$ cat config.mk
export PLATFORM = asap7
export DESIGN_NAME = reg_file_param
export DESIGN_NICKNAME = d
export VERILOG_FILES = /design/src/rtl/reg_file_param.sv
export SDC_FILE = /design/constraint.sdc
export NUM_CORES = 1
export LEC_CHECK = 0
export ABC_AREA = 1
export BUFFER_PORTS_ARGS = -buffer_cell BUFx2_ASAP7_75t_R
export CAP_MARGIN = 40
export CORE_MARGIN = 1
export CORE_UTILIZATION = 55
export CORNER = WC
export CTS_CLUSTER_DIAMETER = 10
export DETAILED_ROUTE_END_ITERATION = 8
export GPL_TIMING_DRIVEN = 0
export PLACE_DENSITY = 0.89
export SYNTH_ARGS = -nofsm -noshare
export SYNTH_HDL_FRONTEND = slang
export SYNTH_SLANG_ARGS = --single-unit
$ cat constraint.sdc
# times in ps, capacitances in fF
create_clock -name CLK -period 330 [get_ports CLK]
set_input_delay 66 -clock CLK [delete_from_list [all_inputs] [get_ports CLK]]
set_output_delay 66 -clock CLK [all_outputs]
set_load 2 [all_outputs]
$ cat src/rtl/reg_file_param.sv
// reg_file_param -- parametrised CPU register file with a pending-load scoreboard.
//
// Generic DATA_WIDTH x NUM_REGS register file with two combinational read ports
// and one synchronous write port. Writes are blocked while RESET is high or while
// the data memory is stalled (BUSYWAIT). Optional features:
//   BYPASS   = 1 : read ports forward the write data of the current cycle.
//   ZERO_REG = 1 : register 0 always reads 0, ignores writes and is never pending.
// A per-register scoreboard marks a register pending when a memory load targeting
// it is issued and clears it when the writeback lands, flagging RAW hazards.
//
// Ports
//   CLK, RESET                 clock, synchronous active-high reset
//   IN, INADDRESS, WRITE       write data / index / enable
//   BUSYWAIT                   memory stall; freezes writes and scoreboard
//   OUT1ADDRESS, OUT1          read port 1 index / data
//   OUT2ADDRESS, OUT2          read port 2 index / data
//   LOAD_ISSUE, LOAD_ADDRESS   load issued this cycle and its destination register
//   HAZARD1, HAZARD2           pending flag of the register addressed by each read port
//   PENDING                    full scoreboard vector
module reg_file_param #(
  parameter int DATA_WIDTH = 8,
  parameter int NUM_REGS   = 8,
  parameter int BYPASS     = 0,
  parameter int ZERO_REG   = 0,
  localparam int AW        = $clog2(NUM_REGS)
) (
  input  logic                  CLK,
  input  logic                  RESET,
  input  logic [DATA_WIDTH-1:0] IN,
  input  logic [AW-1:0]         INADDRESS,
  input  logic                  WRITE,
  input  logic                  BUSYWAIT,
  input  logic [AW-1:0]         OUT1ADDRESS,
  input  logic [AW-1:0]         OUT2ADDRESS,
  output logic [DATA_WIDTH-1:0] OUT1,
  output logic [DATA_WIDTH-1:0] OUT2,
  input  logic                  LOAD_ISSUE,
  input  logic [AW-1:0]         LOAD_ADDRESS,
  output logic                  HAZARD1,
  output logic                  HAZARD2,
  output logic [NUM_REGS-1:0]   PENDING
);

  logic [DATA_WIDTH-1:0] regs_q [NUM_REGS];
  logic [DATA_WIDTH-1:0] regs_d [NUM_REGS];
  logic [NUM_REGS-1:0]   pending_q;
  logic [NUM_REGS-1:0]   pending_d;

  logic wr_en;
  logic wr_ok;
  logic ld_ok;

  // wr_ok additionally drops writes aimed at the hard-wired zero register,
  // so it is the single condition for both storage and forwarding.
  assign wr_en = WRITE & ~RESET & ~BUSYWAIT;
  assign wr_ok = wr_en & ~((ZERO_REG != 0) && (INADDRESS == '0));
  assign ld_ok = LOAD_ISSUE & ~RESET & ~BUSYWAIT
               & ~((ZERO_REG != 0) && (LOAD_ADDRESS == '0));

  function automatic logic [DATA_WIDTH-1:0] read_port(input logic [AW-1:0] addr);
    logic [DATA_WIDTH-1:0] val;
    if ((ZERO_REG != 0) && (addr == '0)) begin
      val = '0;
    end else if ((BYPASS != 0) && wr_ok && (INADDRESS == addr)) begin
      val = IN;
    end else begin
      val = regs_q[addr];
    end
    return val;
  endfunction

  always_comb begin
    regs_d = regs_q;
    if (wr_ok) begin
      regs_d[INADDRESS] = IN;
    end
  end

  // Set has priority over clear: a new load to a register whose previous
  // load is completing this cycle leaves the register pending.
  always_comb begin
    pending_d = pending_q;
    for (int i = 0; i < NUM_REGS; i++) begin
      if (ld_ok && (LOAD_ADDRESS == AW'(i))) begin
        pending_d[i] = 1'b1;
      end else if (wr_en && (INADDRESS == AW'(i))) begin
        pending_d[i] = 1'b0;
      end
    end
    if (ZERO_REG != 0) begin
      pending_d[0] = 1'b0;
    end
  end

  always_ff @(posedge CLK) begin
    if (RESET) begin
      for (int i = 0; i < NUM_REGS; i++) begin
        regs_q[i] <= '0;
      end
      pending_q <= '0;
    end else begin
      regs_q    <= regs_d;
      pending_q <= pending_d;
    end
  end

  // Read ports and hazard flags are purely combinational; the scoreboard is
  // deliberately not bypassed, so a clearing write is visible one cycle later.
  always_comb begin
    OUT1    = read_port(OUT1ADDRESS);
    OUT2    = read_port(OUT2ADDRESS);
    HAZARD1 = pending_q[OUT1ADDRESS];
    HAZARD2 = pending_q[OUT2ADDRESS];
    PENDING = pending_q;
  end

endmodule
$ cat asap7_excerpts/config.mk
# Excerpt of asap7/config.mk
# The design's config.mk overrides what is set with ?=.
export DONT_USE_CELLS          = *x1p*_ASAP7* *xp*_ASAP7*
export DONT_USE_CELLS          += SDF* ICG*
export IO_PLACER_H             ?= M4
export IO_PLACER_V             ?= M5
export PLACE_DENSITY ?= 0.60
export MIN_ROUTING_LAYER       ?= M2
export MIN_CLK_ROUTING_LAYER   ?= M4
export MAX_ROUTING_LAYER       ?= M7
$ cat asap7_excerpts/tech.lef
# Excerpt of asap7/lef/asap7_tech_1x_201209.lef
LAYER M1
  TYPE ROUTING ;
  DIRECTION VERTICAL ;
  PITCH 0.036 ;
  WIDTH 0.018 ;
END M1
LAYER M2
  TYPE ROUTING ;
  DIRECTION HORIZONTAL ;
  WIDTH 0.018 ;
  PITCH 0.045 0.036 ;
END M2
LAYER M3
  TYPE ROUTING ;
  DIRECTION VERTICAL ;
  PITCH 0.036 ;
  WIDTH 0.018 ;
END M3
LAYER M4
  TYPE ROUTING ;
  DIRECTION HORIZONTAL ;
  PITCH 0.048 ;
  WIDTH 0.024 ;
END M4
LAYER M5
  TYPE ROUTING ;
  DIRECTION VERTICAL ;
  PITCH 0.048 ;
  WIDTH 0.024 ;
END M5
LAYER M6
  TYPE ROUTING ;
  DIRECTION HORIZONTAL ;
  PITCH 0.064 ;
  WIDTH 0.032 ;
END M6
LAYER M7
  TYPE ROUTING ;
  DIRECTION VERTICAL ;
  PITCH 0.064 ;
  WIDTH 0.032 ;
  TYPE ROUTING ;
  DIRECTION VERTICAL ;
END M7
# Excerpt of asap7/lef/asap7sc7p5t_28_R_1x_220121a.lef
SITE asap7sc7p5t
  CLASS CORE ;
  SIZE 0.054 BY 0.270 ;
END asap7sc7p5t
$ cat asap7_excerpts/setRC.tcl
# Excerpt of asap7/setRC.tcl
# kohm/um and fF/um, for estimates until the routed wires are extracted.
set_layer_rc -layer M2 -resistance 4.62311E-02 -capacitance 1.84542E-01
set_layer_rc -layer M3 -resistance 3.63251E-02 -capacitance 1.53955E-01
set_layer_rc -layer M4 -resistance 2.03083E-02 -capacitance 1.89434E-01
set_layer_rc -layer M5 -resistance 1.93005E-02 -capacitance 1.71593E-01
set_layer_rc -layer M6 -resistance 1.18619E-02 -capacitance 1.76146E-01
set_layer_rc -layer M7 -resistance 1.25311E-02 -capacitance 1.47030E-01
set_wire_rc -signal -resistance 3.23151E-02 -capacitance 1.73323E-01
set_wire_rc -clock -resistance 5.13971E-02 -capacitance 1.44549E-01
$ cat asap7_excerpts/cells.lib
/* Parts of the Liberty data used for synthesis and timing (excerpt, values as in the source). It
   holds, for a selection of cell families, the type with the most total area after synthesis of the
   first run. Some cells of the worst setup path after synthesis of the first run are included.
   Delay tables are given for some arcs of that path, cut to the rows and columns near its slews and
   loads. Of an arc's conditions, only those that set its delay on the path are kept. Further tables
   are examples, with their first few index points only. All files have the units and conditions of
   the first. Other cells, attributes and tables are omitted. */
/* asap7/lib/NLDM/asap7sc7p5t_AO_RVT_SS_nldm_211120.lib.gz */
library (asap7sc7p5t_AO_RVT_SS_nldm_211120) {
  delay_model : table_lookup;
  capacitive_load_unit (1,ff);
  leakage_power_unit : "1pW";
  time_unit : "1ps";
  voltage_unit : "1V";
  nom_temperature : 100;
  nom_voltage : 0.63;
  operating_conditions (PVT_0P63V_100C) {
    process : 1;
    temperature : 100;
    voltage : 0.63;
  }
  lu_table_template (delay_template_7x7_x1) {
    variable_1 : input_net_transition;
    variable_2 : total_output_net_capacitance;
  }
  power_lut_template (power_template_7x7_x1) {
    variable_1 : input_transition_time;
    variable_2 : total_output_net_capacitance;
  }
  cell (AOI21x1_ASAP7_75t_R) {
    area : 0.11664;
    leakage_power () {
      value : 1808.77;
    }
    pin (Y) {
      direction : output;
      function : "(!A1 * !B) + (!A2 * !B)";
      timing () {
        related_pin : "A1";
        timing_sense : negative_unate;
        timing_type : combinational;
        cell_fall (delay_template_7x7_x1) {
          index_1 ("20, 40, 80");
          index_2 ("0.72, 1.44, 2.88");
          values ( \
            "15.9777, 19.2885, 25.5205", \
            "21.0085, 25.3524, 32.6028", \
            "27.6946, 33.7085, 43.4918" \
          );
        }
      }
      internal_power () {
        related_pin : "B";
        when : "(!A1 * !A2)";
        rise_power (power_template_7x7_x1) {
          index_1 ("5, 10");
          index_2 ("0.36, 0.72, 1.44");
          values ( \
            "0.200652, 0.203109, 0.205499", \
            "0.197194, 0.198497, 0.201879" \
          );
        }
      }
    }
    pin (A1) {
      direction : input;
      capacitance : 1.02945;
      rise_capacitance : 1.02081;
      fall_capacitance : 1.02945;
    }
    pin (A2) {
      direction : input;
      capacitance : 0.885352;
      rise_capacitance : 0.885352;
      fall_capacitance : 0.883103;
    }
    pin (B) {
      direction : input;
      capacitance : 1.06635;
      rise_capacitance : 1.06635;
      fall_capacitance : 1.06424;
    }
  }
  cell (AOI22x1_ASAP7_75t_R) {
    area : 0.1458;
    pin (Y) {
      direction : output;
      function : "(!A1 * !B1) + (!A1 * !B2) + (!A2 * !B1) + (!A2 * !B2)";
      timing () {
        related_pin : "A1";
        timing_sense : negative_unate;
        timing_type : combinational;
        when : "(A2 * !B1 * B2)";
        cell_rise (delay_template_7x7_x1) {
          index_1 ("40, 80");
          index_2 ("1.44, 2.88");
          values ( \
            "32.8458, 42.0359", \
            "42.4672, 54.0501" \
          );
        }
      }
    }
    pin (A1) {
      direction : input;
      capacitance : 0.987656;
      rise_capacitance : 0.987656;
      fall_capacitance : 0.974567;
    }
    pin (A2) {
      direction : input;
      capacitance : 1.12209;
      rise_capacitance : 1.12209;
      fall_capacitance : 1.12164;
    }
    pin (B1) {
      direction : input;
      capacitance : 0.901128;
      rise_capacitance : 0.901128;
      fall_capacitance : 0.89825;
    }
    pin (B2) {
      direction : input;
      capacitance : 1.03835;
      rise_capacitance : 1.02874;
      fall_capacitance : 1.03835;
    }
  }
}
/* asap7/lib/NLDM/asap7sc7p5t_INVBUF_RVT_SS_nldm_220122.lib.gz */
library (asap7sc7p5t_INVBUF_RVT_SS_nldm_211120) {
  lu_table_template (delay_template_7x7_x1) {
    variable_1 : input_net_transition;
    variable_2 : total_output_net_capacitance;
  }
  cell (BUFx2_ASAP7_75t_R) {
    area : 0.0729;
    pin (Y) {
      direction : output;
      function : "A";
      timing () {
        related_pin : "A";
        timing_sense : positive_unate;
        timing_type : combinational;
        cell_fall (delay_template_7x7_x1) {
          index_1 ("10, 20, 40");
          index_2 ("5.76, 11.52");
          values ( \
            "41.8852, 56.3616", \
            "45.5072, 60.0092", \
            "52.5143, 66.8659" \
          );
        }
      }
    }
    pin (A) {
      direction : input;
      capacitance : 0.5065;
      rise_capacitance : 0.5065;
      fall_capacitance : 0.506375;
    }
  }
  cell (BUFx3_ASAP7_75t_R) {
    area : 0.08748;
    pin (Y) {
      direction : output;
      function : "A";
      timing () {
        related_pin : "A";
        timing_sense : positive_unate;
        timing_type : combinational;
        cell_rise (delay_template_7x7_x1) {
          index_1 ("5, 10, 20");
          index_2 ("2.88, 5.76, 11.52, 23.04");
          values ( \
            "25.3873, 32.0785, 44.7256, 69.5331", \
            "27.1437, 33.8478, 46.5008, 71.3093", \
            "30.8771, 37.5719, 50.2205, 75.0318" \
          );
        }
      }
    }
    pin (A) {
      direction : input;
      capacitance : 0.587707;
      rise_capacitance : 0.587656;
      fall_capacitance : 0.587707;
    }
  }
  cell (INVx3_ASAP7_75t_R) {
    area : 0.0729;
    pin (Y) {
      direction : output;
      function : "!A";
      timing () {
        related_pin : "A";
        timing_sense : negative_unate;
        timing_type : combinational;
        cell_fall (delay_template_7x7_x1) {
          index_1 ("40, 80, 160");
          index_2 ("5.76, 11.52");
          values ( \
            "26.2252, 36.3408", \
            "36.0137, 49.9321", \
            "49.2485, 68.9588" \
          );
        }
      }
    }
    pin (A) {
      direction : input;
      capacitance : 1.64217;
      rise_capacitance : 1.64217;
      fall_capacitance : 1.6398;
    }
  }
}
/* asap7/lib/NLDM/asap7sc7p5t_OA_RVT_SS_nldm_211120.lib.gz */
library (asap7sc7p5t_OA_RVT_SS_nldm_211120) {
  cell (OAI21x1_ASAP7_75t_R) {
    area : 0.11664;
    leakage_power () {
      value : 1909.21;
    }
    pin (Y) {
      direction : output;
      function : "(!A1 * !A2) + (!B)";
    }
    pin (A1) {
      direction : input;
      capacitance : 1.02824;
      rise_capacitance : 1.02824;
      fall_capacitance : 1.01848;
    }
    pin (A2) {
      direction : input;
      capacitance : 0.874367;
      rise_capacitance : 0.874367;
      fall_capacitance : 0.872499;
    }
    pin (B) {
      direction : input;
      capacitance : 1.16756;
      rise_capacitance : 1.16664;
      fall_capacitance : 1.16756;
    }
  }
}
/* asap7/lib/NLDM/asap7sc7p5t_SEQ_RVT_SS_nldm_220123.lib */
library (asap7sc7p5t_SEQ_RVT_SS_nldm_220123) {
  cell (DFFHQNx1_ASAP7_75t_R) {
    area : 0.2916;
    leakage_power () {
      value : 3148.24;
    }
    pin (QN) {
      direction : output;
      function : "IQN";
    }
    pin (CLK) {
      direction : input;
      capacitance : 0.446638;
      rise_capacitance : 0.446567;
      fall_capacitance : 0.446638;
    }
    pin (D) {
      direction : input;
      capacitance : 0.524726;
      rise_capacitance : 0.524726;
      fall_capacitance : 0.518657;
    }
    ff (IQN,IQNN) {
      clocked_on : "CLK";
      next_state : "!D";
    }
  }
}
/* asap7/lib/NLDM/asap7sc7p5t_SIMPLE_RVT_SS_nldm_211120.lib.gz */
library (asap7sc7p5t_SIMPLE_RVT_SS_nldm_211120) {
  lu_table_template (delay_template_7x7_x1) {
    variable_1 : input_net_transition;
    variable_2 : total_output_net_capacitance;
  }
  cell (NAND2x1_ASAP7_75t_R) {
    area : 0.08748;
    pin (Y) {
      direction : output;
      function : "(!A) + (!B)";
      timing () {
        related_pin : "B";
        timing_sense : negative_unate;
        timing_type : combinational;
        cell_rise (delay_template_7x7_x1) {
          index_1 ("40, 80");
          index_2 ("0.72, 1.44, 2.88");
          values ( \
            "23.1055, 29.3877, 39.2225", \
            "30.7731, 39.3122, 52.6255" \
          );
        }
      }
    }
    pin (A) {
      direction : input;
      capacitance : 0.924899;
      rise_capacitance : 0.924899;
      fall_capacitance : 0.89242;
    }
    pin (B) {
      direction : input;
      capacitance : 0.924444;
      rise_capacitance : 0.924352;
      fall_capacitance : 0.924444;
    }
  }
  cell (NAND3x1_ASAP7_75t_R) {
    area : 0.16038;
    leakage_power () {
      value : 1108.92;
    }
    pin (Y) {
      direction : output;
      function : "(!A) + (!B) + (!C)";
    }
    pin (A) {
      direction : input;
      capacitance : 1.2053;
      rise_capacitance : 1.2042;
      fall_capacitance : 1.2053;
    }
    pin (B) {
      direction : input;
      capacitance : 1.17111;
      rise_capacitance : 1.17111;
      fall_capacitance : 1.12726;
    }
    pin (C) {
      direction : input;
      capacitance : 1.11928;
      rise_capacitance : 1.11928;
      fall_capacitance : 1.06684;
    }
  }
}
Cells and area after synthesis of the first run, for the excerpt's cell types.
Cells by type: AOI21x1 (number 180, area 20.995 µm²); DFFHQNx1 (number 72, area 20.995 µm²); OAI21x1 (number 108, area 12.597 µm²); NAND3x1 (number 65, area 10.425 µm²); NAND2x1 (number 44, area 3.849 µm²); BUFx2 (number 37, area 2.697 µm²); AOI22x1 (number 18, area 2.624 µm²); BUFx3 (number 6, area 0.525 µm²); INVx3 (number 5, area 0.364 µm²); other types (13) (number 123, area 10.191 µm²); all cells (number 658, area 85.264 µm²).

Cell delays on the worst setup path before layout of the first run. Ideal clock, no wire load.

Kind: input-to-output. Arrival at the input port: 66.0 ps.

Arcs: BUFx3 (pins A to Y, transitions rise to rise, input transition 0.0 ps, load capacitance 7.72 fF, cell delay 34.6 ps); INVx3 (pins A to Y, transitions rise to fall, input transition 42.5 ps, load capacitance 7.90 fF, cell delay 30.7 ps); BUFx2 (pins A to Y, transitions fall to fall, input transition 34.6 ps, load capacitance 9.24 fF, cell delay 59.3 ps); NAND2x1 (pins B to Y, transitions fall to rise, input transition 52.4 ps, load capacitance 1.02 fF, cell delay 28.4 ps); AOI21x1 (pins A1 to Y, transitions rise to fall, input transition 34.4 ps, load capacitance 0.97 fF, cell delay 21.0 ps); AOI22x1 (pins A1 to Y, transitions fall to rise, input transition 41.3 ps, load capacitance 2.00 fF, cell delay 36.8 ps).

Arrival: 276.8 ps. Data required time: 264.0 ps. Path slack: -12.8 ps.

==> metrics.txt, run 1 <==
status=finished with violations; failing checks=setup timing; relative slew slack=0.3897; post-route DRC violation count=0; Seq/Total Area, Yosys=0.2462; DP HPWL=1595 um; Req. time, crit path=264 ps; crit path DAT=325 ps; final WL=2124 um; Inst Count DP=781; Sinks on Clock Net=72; Num CTS Buffers=9; startpoint types=register; Pleak=1089 nW; full die area=208.8 um^2; CTS Buffer Depth=2; Max-Cap Viols=0; Die X=14.45 um; Setup CP Type=reg2out; largest net degree at the start of global routing=13; vias in the first global route=5962; Tot GR Track Use=0.1258; number of core rows=45; placer congestion estimate=0.6634; library cells used by synthesis=22; hold crit path type=in2reg; root buffer cell=BUFx4; CTS tree=done; Post-Syn Area=85.26 um^2; top cell type's share of synthesized area=0.2462; dominant cell type by area after synthesis=AOI21x1; Vias=6588; Nets=757; Port-buffer cells=33; Max stage delay on crit path=107 ps; Slowest-stage cell, CP=DFFHQNx1; Worst Tran Pin Value=195.3 ps; Post-Syn Area per Cell=0.1296 um^2; post-synthesis cell count=658; max-slew violation count=0; Final WS setup=-60.84 ps; worst vdd ir=0.001901 V; Worst Path Max Fanout=3; Yosys warnings=1; initial drt markers=143; Final Hold Viols=0; Worst-Skew Late Latency=96 ps; Initial Util=0.5650; syn nets=683; grt ovf=0; Setup Skew=0 ps; Tot Pwr=0.5036 mW; M2 usage=0.2855; GR Util M4=0.04659; Max Clk Rate=2.559 GHz; global-route wire length before repair=3252 um; CTS clk-pin slew, worst paths=37 ps; final cell count without fillers=827; Antenna Cells=0; Die Height=14.45 um; min cycle time layout=390.8 ps; Core Util, Final=0.6360; final setup fails=23; IO Count=51; pre-CTS setup slack=-65.43 ps; layer with the highest usage=M2; flops & latches, synth=72; Synth area leaders=AOI21x1 (25%), DFFHQNx1 (25%), OAI21x1 (15%), NAND3x1 (12%), NAND2x1 (4.5%); wire per inst=2.568 um; Final period util=1.184; reg-to-reg slack, setup=63 ps; ratio of cells with drive above 1 in the final layout=0.2239; DRT Pass-1 Iters=4; Routed Antenna Nets=0; synthesis-to-finish area growth=12.57%; CP endpoint kind=output pin; vias per cell=7.966; core area=150.9 um^2; post-cts hold buffer count=0; H-Tree Depth=3; GR Util M3=0.2528; Pwr Density=5247 mW/mm^2; RSZ-0062 raised after global routing=yes; Critical Path, Cell by Cell=AOI21x1 > OAI21x1 > AOI22x1 > BUFx3
==> registers in the layout, indices dropped and copies added (netlist names) <==
name     flops
regs_q      64
PENDING      8
==> per-stage QoR <==
stage / area (um^2) / hold slack (ps) / setup TNS (ps)
finish: 95.98 / 15.26 / -1072
global route: 95.98 / 11.38 / -1343
CTS: 94.49 / 15.25 / -1000
detailed placement: 90.44 / 104.8 / -2165
global placement: 90.44 / 102.8 / -1879
floorplan: 85.41 / 86.47 / 0
==> cell type report <==
| class | count | area, um^2 |
|---|---|---|
| sequential | 72 | 21.00 |
| timing repair buffer | 63 | 5.322 |
| fill | 687 | 54.92 |
| multi-input combinational | 441 | 54.41 |
| clock inverter | 1 | 0.1021 |
| inverter | 90 | 4.549 |
| clock buffer | 15 | 2.202 |
| buffer | 55 | 5.774 |
| tap | 90 | 2.624 |
==> path summary, 6_finish.rpt <==
path | to | cells after the start | start
max | OUT2[2] | 4 | regs_q[10]
min | regs_q[59] | 3 | RESET
max reg2reg | PENDING[6] | 6 | PENDING[6]
min reg2reg | PENDING[4] | 3 | PENDING[4]
==> where the power goes <==
part           internal, mW  total [mW]  switching (mW)
clock                 0.102       0.177          0.0755
combinational        0.0375       0.120          0.0813
sequential            0.205       0.207         0.00171
total                 0.344       0.504           0.159
==> logic make-up after synthesis <==
kind of cell | Yosys count | share of synthesized area
and+or+nand+nor | 135 | 0.2134
AOI/OAI and AO/OA | 306 | 0.4248
DFF | 72 | 0.2462
buffers and inverters | 145 | 0.1156
==> critical path: cells and delay by family, from the launching register on <==
| family | cells | cell delay [ps] |
|---|---|---|
| buf+inv | 1 | 34 |
| flops | 1 | 107 |
| compound gates | 3 | 87 |
==> placed cells by master, fill, tap and decap left out <==
cell | Yosys | routed
BUFx6f | 4 | 9
BUFx10 | 0 | 3
AND3x1 | 9 | 9
INVx5 | 0 | 1
BUFx3 | 6 | 29
BUFx12f | 6 | 6
INVx3 | 5 | 7
NOR3x2 | 4 | 4
BUFx24 | 0 | 1
OAI21x1 | 108 | 108
BUFx4 | 2 | 11
NOR3x1 | 3 | 3
AOI22x1 | 18 | 18
INVx4 | 4 | 4
BUFx2 | 37 | 67
NAND2x2 | 5 | 5
NOR2x1 | 2 | 2
AOI21x1 | 180 | 180
NAND3x1 | 65 | 65
INVx6 | 0 | 2
BUFx4f | 0 | 7
NOR2x2 | 2 | 2
DFFHQNx1 | 72 | 72
NAND3x2 | 1 | 1
INVx1 | 80 | 71
INVx2 | 1 | 6
NAND2x1 | 44 | 44
==> routing by layer <==
metal  routed length, um  part of all wire
M2                   719              0.34
M6                     0                 0
M4                   305              0.14
M5                    47             0.022
M7                     0                 0
M3                  1050              0.49
==> cells in the mapped netlist (all sizes together) <==
| cell type | count |
|---|---|
| DFFHQN | 72 |
| AND3 | 9 |
| INV | 90 |
| NAND3 | 66 |
| NAND2 | 49 |
| BUF | 55 |
| OAI21 | 108 |
| NOR3 | 7 |
| NOR2 | 4 |
| AOI21 | 180 |
| AOI22 | 18 |
==> timing repair <==
action                     CTS  global route
setup endpoints to repair   25            25
setup buffers               15            15
resized for setup           38            15
pin swaps                   63            18
gates cloned                 0             0
No activity file was read; power rests on OpenSTA's default activity.
==> run 2: changes to the inputs <==
--- a/config.mk
+++ b/config.mk
@@ -13,8 +13,10 @@
 export CORNER = WC
 export CTS_CLUSTER_DIAMETER = 10
 export DETAILED_ROUTE_END_ITERATION = 8
+export GPL_ROUTABILITY_DRIVEN = 1
 export GPL_TIMING_DRIVEN = 0
 export PLACE_DENSITY = 0.89
 export SYNTH_ARGS = -nofsm -noshare
 export SYNTH_HDL_FRONTEND = slang
 export SYNTH_SLANG_ARGS = --single-unit
+export TNS_END_PERCENT = 5
==> constraint.sdc (replaced) <==
# times in ps, capacitances in fF
create_clock -name CLK -period 330 [get_ports CLK]
set_input_delay 33 -clock CLK [delete_from_list [all_inputs] [get_ports CLK]]
set_output_delay 33 -clock CLK [all_outputs]
set_load 2 [all_outputs]
==> run 2 against run 1 <==
Setup slack better by 31 ps; first-iteration DRC count fell by 24%; count of clock-buffer cells in the layout shrank 1; critical endpoint is now OUT1[0]; largest power group unchanged; the run still ends with setup timing unresolved; clock power is 19% lower; sequential share of layout area rose by 0.66 points; die area unchanged; via count is 1.9% lower.
==> metrics.txt, run 2 (synthesized netlist as in run 1, its figures left out) <==
CP endpoint kind=output pin; Worst Path Max Fanout=3 (unchanged); Port-buffer cells=33 (unchanged); Worst Tran Pin Value=203.4 ps (+8.054 ps); status=finished with violations; Req. time, crit path=297 ps (+33 ps); largest net degree at the start of global routing=12 (-1); Routed Antenna Nets=0 (unchanged); Worst-Skew Late Latency=95 ps (about the same); Max Clk Rate=2.779 GHz (+8.6%); Pwr Density=5033 mW/mm^2 (-4.1%); Slowest-stage cell, CP=DFFHQNx1; startpoint types=register; global-route wire length before repair=3252 um (unchanged); Setup CP Type=reg2out; vias in the first global route=5981 (+0.32%); root buffer cell=BUFx4; Critical Path Most Common Cell=AOI21x1; Vias=6460 (-1.9%); number of core rows=45 (unchanged); Initial Util=0.5650 (unchanged); Core Util, Final=0.6175 (-0.01855); core area=150.9 um^2 (unchanged); hold crit path type=in2reg; crit path DAT=327 ps (+2 ps); Tot Pwr=0.4690 mW (-6.9%); Die Height=14.45 um (unchanged); worst vdd ir=0.001747 V (-8.1%); relative slew slack=0.3645 (-0.02517); vias per cell=7.995 (+0.36%); Num CTS Buffers=9 (unchanged); synthesis-to-finish area growth=9.285%; final WL=2128 um (+0.19%); IO Count=51 (unchanged); RSZ-0062 raised after global routing=yes; Largest delay share family, worst path=flip-flops; worst path bufs/invs=1 (unchanged); most frequent cells in the layout=AOI21x1 (180), OAI21x1 (108), INVx1 (80); min cycle time layout=359.9 ps (-30.97 ps); commonest non-fill, non-tap cell in the layout=AOI21x1; CTS clk-pin slew, worst paths=36 ps (about the same); DP HPWL=1601 um (+0.32%); Die X=14.45 um (unchanged); full die area=208.8 um^2 (unchanged); Top reg by flops=regs_q; max FFs per register=64 (unchanged); wire per inst=2.634 um (+2.5%); Nets=739 (-2.4%); reg-to-reg slack, setup=82 ps (+19 ps); DRT Pass-1 Iters=4 (unchanged); initial drt markers=109 (-24%); H-Tree Depth=3 (unchanged); Max stage delay on crit path=107 ps (about the same); final setup fails=18 (-22%); failing checks=setup timing; Setup Skew=0 ps (unchanged); CTS tree=done; Final Hold Viols=0 (unchanged); Critical Path, Cell by Cell=AOI21x1 > AOI21x1 > AOI22x1 > BUFx3; Final WS setup=-29.87 ps (+30.97 ps); CTS Buffer Depth=2 (unchanged); Antenna Cells=0 (unchanged); Final period util=1.091 (-0.09385); max-slew violation count=0 (unchanged); placer congestion estimate=0.6526 (-1.6%); Max-Cap Viols=0 (unchanged); ratio of cells with drive above 1 in the final layout=0.1908 (-0.03307); post-route DRC violation count=0 (unchanged); Sinks on Clock Net=72 (unchanged); grt ovf=0 (unchanged); Pleak=998.9 nW (-8.3%); Tot GR Track Use=0.1267 (+0.0009325)
==> run 2: cell types whose count changed in the layout (fill, tap and decap cells not counted) <==
| cell | before | now |
|---|---|---|
| BUFx2 | 67 | 64 |
| BUFx24 | 1 | 0 |
| BUFx3 | 29 | 24 |
| INVx6 | 2 | 0 |
| BUFx4f | 7 | 3 |
| INVx1 | 71 | 80 |
| INVx3 | 7 | 6 |
| INVx5 | 1 | 0 |
| BUFx10 | 3 | 2 |
| INVx2 | 6 | 1 |
| BUFx6f | 9 | 4 |
==> run 2: per-stage QoR <==
stage / instance area [um^2] / TNS [ps] / hold WS (ps) / instances / setup slack (ps)
6_report: 93.18 / -446.1 / 8.194 / 808 / -29.87
5_1_grt: 93.18 / -670.7 / 6.192 / 808 / -42.30
4_1_cts: 92.95 / -418.2 / 0.3011 / 805 / -27.84
3_5_place_dp: 90.29 / -214.5 / 90.84 / 781 / -17.22
3_3_place_gp: 90.29 / -163.9 / 90.02 / 781 / -15.11
2_1_floorplan: 85.26 / 0 / 53.47 / 658 / 53.19
==> run 2: worst paths after layout <==
kind | from | end | cells past startpoint
setup / recovery | regs_q[0] | OUT1[0] | 4
hold / removal | RESET | regs_q[58] | 4
setup reg to reg | regs_q[14] | regs_q[14] | 5
hold reg to reg | regs_q[59] | regs_q[59] | 3
==> run 2: power breakdown <==
part / switching (mW) / internal [mW] / total (mW)
registers: 0.00169 / 0.205 / 0.207
logic: 0.0808 / 0.0366 / 0.118
clock network: 0.0720 / 0.0719 / 0.144
total: 0.155 / 0.313 / 0.469
==> run 2: worst min-delay path, delay by kind of cell <==
family / cells / cell delay (ps)
buffers and inverters: 3 / 78
AOI/OAI and AO/OA: 1 / 15
==> run 2: routing by layer <==
layer	global-route usage	vias up	routed length (um)
M1	-	2344	-
M2	0.2856	3488	704
M3	0.2523	559	1034
M4	0.05036	67	333
M5	0.02790	2	56
M6	0	0	0
M7	0	-	0
==> run 2: cell type report <==
type	count	area [um^2]
Multi-Input combinational cell	441	54.41
Buffer	55	5.584
Inverter	90	4.272
Sequential cell	72	21.00
Tap cell	90	2.624
Clock buffer	14	1.677
Clock inverter	1	0.07290
Fill cell	739	57.72
Timing Repair Buffer	45	3.543
==> run 2: repair_timing <==
action,4_1_cts,5_1_grt
hold buffers,2,2
pin swaps,57,5
setup buffers,7,1
resized for setup,17,1
endpoints found under the setup margin,18,18
endpoints found under the hold margin,3,2
==> run 3: changes to the inputs <==
--- a/config.mk
+++ b/config.mk
@@ -6,15 +6,14 @@
 export NUM_CORES = 1
 export LEC_CHECK = 0
 export ABC_AREA = 1
-export BUFFER_PORTS_ARGS = -buffer_cell BUFx2_ASAP7_75t_R
 export CAP_MARGIN = 40
 export CORE_MARGIN = 1
-export CORE_UTILIZATION = 55
+export CORE_UTILIZATION = 58
 export CORNER = WC
 export CTS_CLUSTER_DIAMETER = 10
 export DETAILED_ROUTE_END_ITERATION = 8
+export DONT_BUFFER_PORTS = 1
 export GPL_ROUTABILITY_DRIVEN = 1
-export GPL_TIMING_DRIVEN = 0
 export PLACE_DENSITY = 0.89
 export SYNTH_ARGS = -nofsm -noshare
 export SYNTH_HDL_FRONTEND = slang
==> run 3 against run 2 <==
The flow now finishes without violations; critical endpoint is now OUT2[1]; sequential power barely moved; flip-flop and latch count did not move; wire length fell by 8.7%; die area fell by 4.5%; clock power rose by 5%; critical path type unchanged; worst hold slack got worse by 5.8 ps.
==> metrics.txt, run 3 (synthesized netlist as in run 1, its figures left out) <==
Vias=6064 (-6.1%); Initial Util=0.5933 (+0.02832); Max Clk Rate=3.065 GHz (+10%); number of core rows=44 (-2.2%); M4 wire length=281 um (-16%); WHS Endpoint=regs_q[15]; worst path bufs/invs=0 (-1); Combinational Power Share=0.198 (-0.054); Top reg by flops=regs_q; Worst Path Max Fanout=3 (unchanged); post-CTS setup buffers=0 (-7); max-slew violation count=0 (unchanged); worst vdd ir=0.001859 V (+6.4%); final cell count without fillers=749 (-7.3%); CTS tree=done; Req. time, crit path=297 ps (about the same); final hold slack=2.390 ps (-5.803 ps); Final Hold Viols=0 (unchanged); max FFs per register=64 (unchanged); largest net degree at the start of global routing=73 (+61); root buffer cell=BUFx4; CP endpoint kind=output pin; RR Startpoint=PENDING[6]; R2R cell count=3 (-2); clock network power share=0.339 (+0.032); Inst Count DP=707 (-9.5%); Sw Share=0.2991 (-0.03045); Setup Skew=0 ps (unchanged); min cycle time layout=326.3 ps (-33.60 ps); post-route DRC violation count=0 (unchanged); wl on M2=644 um (-8.5%); P_int=0.3118 mW (-0.54%); Die Height=14.12 um (-2.3%); hold_sp=RESET; H-Tree Depth=3 (unchanged); Setup CP Type=reg2out; Num CTS Buffers=9 (unchanged); Critical Path, Cell by Cell=NAND2x1 > AOI21x1 > AOI22x1; IO Count=51 (unchanged); wire per inst=2.593 um (-1.6%); global-route wire length before repair=3022 um (-7.1%); relative slew slack=0.2303 (-0.1342); Slowest-stage cell, CP=DFFHQNx1; Pleak=891.7 nW (-11%); placer congestion estimate=0.5681 (-13%); Antenna Cells=0 (unchanged); vias in the first global route=5642 (-5.7%); M3 WL=977 um (-5.5%); final WL=1942 um (-8.7%); Max stage delay on crit path=104 ps (-3 ps); Core Util, Final=0.6116 (-0.005881); hold crit path type=in2reg; vias per cell=8.096 (+1.3%); final setup fails=0 (-18); most frequent cells in the layout=AOI21x1 (180), OAI21x1 (108), INVx1 (78); Final period util=0.9887 (-0.1018); Worst-Skew Late Latency=91 ps (-4 ps); CTS Buffer Depth=2 (unchanged); Pwr Density=5076 mW/mm^2 (+0.84%); crit path DAT=293 ps (-34 ps); Crit Reg-Reg Endpoint=PENDING[6]; RSZ-0062 raised after global routing=yes; ratio of cells with drive above 1 in the final layout=0.1241 (-0.06675); DP HPWL=1324 um (-17%); startpoint types=register; commonest non-fill, non-tap cell in the layout=AOI21x1; core area=143.7 um^2 (-4.8%); Die X=14.12 um (-2.3%); initial drt markers=154 (+41%); full die area=199.5 um^2 (-4.5%); Flop pwr share=0.463 (+0.022); Max-Cap Viols=0 (unchanged); NetSw=0.1334 mW (-14%); Tot GR Track Use=0.1233 (-0.003381); DRT Pass-1 Iters=4 (unchanged); synthesis-to-finish area growth=3.078%; reg-to-reg slack, setup=108 ps (+26 ps); Largest delay share family, worst path=flip-flops; Routed Antenna Nets=0 (unchanged); grt ovf=0 (unchanged); CTS clk-pin slew, worst paths=35 ps (about the same); Nets=682 (-7.7%); Worst Tran Pin Value=246.3 ps (+42.94 ps); hold depth=3 (-1); Port-buffer cells=0 (-100%); status=complete, no violations; Sinks on Clock Net=72 (unchanged)
==> run 3: changes by cell type in the layout (fill, tap and decap cells not counted) <==
| cell | delta |
|---|---|
| BUFx2 | -29 |
| BUFx3 | -22 |
| BUFx12f | -6 |
| BUFx4 | -2 |
| BUFx4f | -2 |
| BUFx5 | +2 |
| INVx1 | -2 |
| INVx2 | +2 |
| BUFx10 | -1 |
| BUFx24 | +1 |
| BUFx6f | +1 |
| BUFx8 | +1 |
==> run 3: worst max-delay path by stage <==
stage / start / to / slack [ps] / cells after the start
floorplan: OUT1ADDRESS[0] / HAZARD1 / 53 / 6
global placement: RESET / regs_q[28] / 55 / 5
detailed placement: RESET / regs_q[27] / 51 / 5
CTS: regs_q[17] / OUT2[1] / 2 / 3
global route: regs_q[17] / OUT2[1] / -8 / 3
finish: regs_q[17] / OUT2[1] / 4 / 3
==> run 3: metal layers <==
| layer | vias up | global-route usage | part of all wire |
|---|---|---|---|
| M1 | 2230 | - | - |
| M2 | 3356 | 0.2769 | 0.33 |
| M3 | 425 | 0.2486 | 0.50 |
| M4 | 47 | 0.05140 | 0.14 |
| M5 | 3 | 0.02091 | 0.018 |
| M6 | 3 | 0 | 0 |
| M7 | - | 0.001739 | 0.0015 |
==> run 3: power by group through the flow <==
stage / clock network, mW / registers [mW] / logic [mW]
2_1_floorplan: 0 / 0.215 / 0.0922
3_3_place_gp: 0 / 0.215 / 0.0708
3_5_place_dp: 0 / 0.215 / 0.0725
4_1_cts: 0.151 / 0.207 / 0.0876
5_1_grt: 0.157 / 0.207 / 0.0919
6_report: 0.151 / 0.207 / 0.0882
==> run 3: cell type report <==
class                      count  area [um^2]
inverter                      90        4.301
clock inverter                 1      0.07290
multi-input combinational    441        54.41
sequential                    72        21.00
timing repair buffer          43        3.718
tap                           88        2.566
clock buffer                  14        1.823
fill                         702        55.81
==> run 3: worst min-delay path, cell delays in order <==
cell and delay (ps):
NOR3x2 32, NAND3x1 34, AOI21x1 16
==> run 3: timing repair <==
| item | 4_1_cts | 5_1_grt |
|---|---|---|
| endpoints found under the setup margin | 0 | 17 |
| hold buffers | 27 | 0 |
| endpoints found under the hold margin | 72 | 0 |
==> run 3: per-stage QoR <==
stage	TNS, ps	setup WS [ps]	power (mW)	instance area, um^2
floorplan	0	53.19	0.3069	85.26
global placement	0	54.87	0.2857	83.89
detailed placement	0	50.89	0.2874	83.89
global route	-46.06	-8.330	0.4554	87.89
CTS	0	1.723	0.4453	87.86
finish	0	3.732	0.4461	87.89
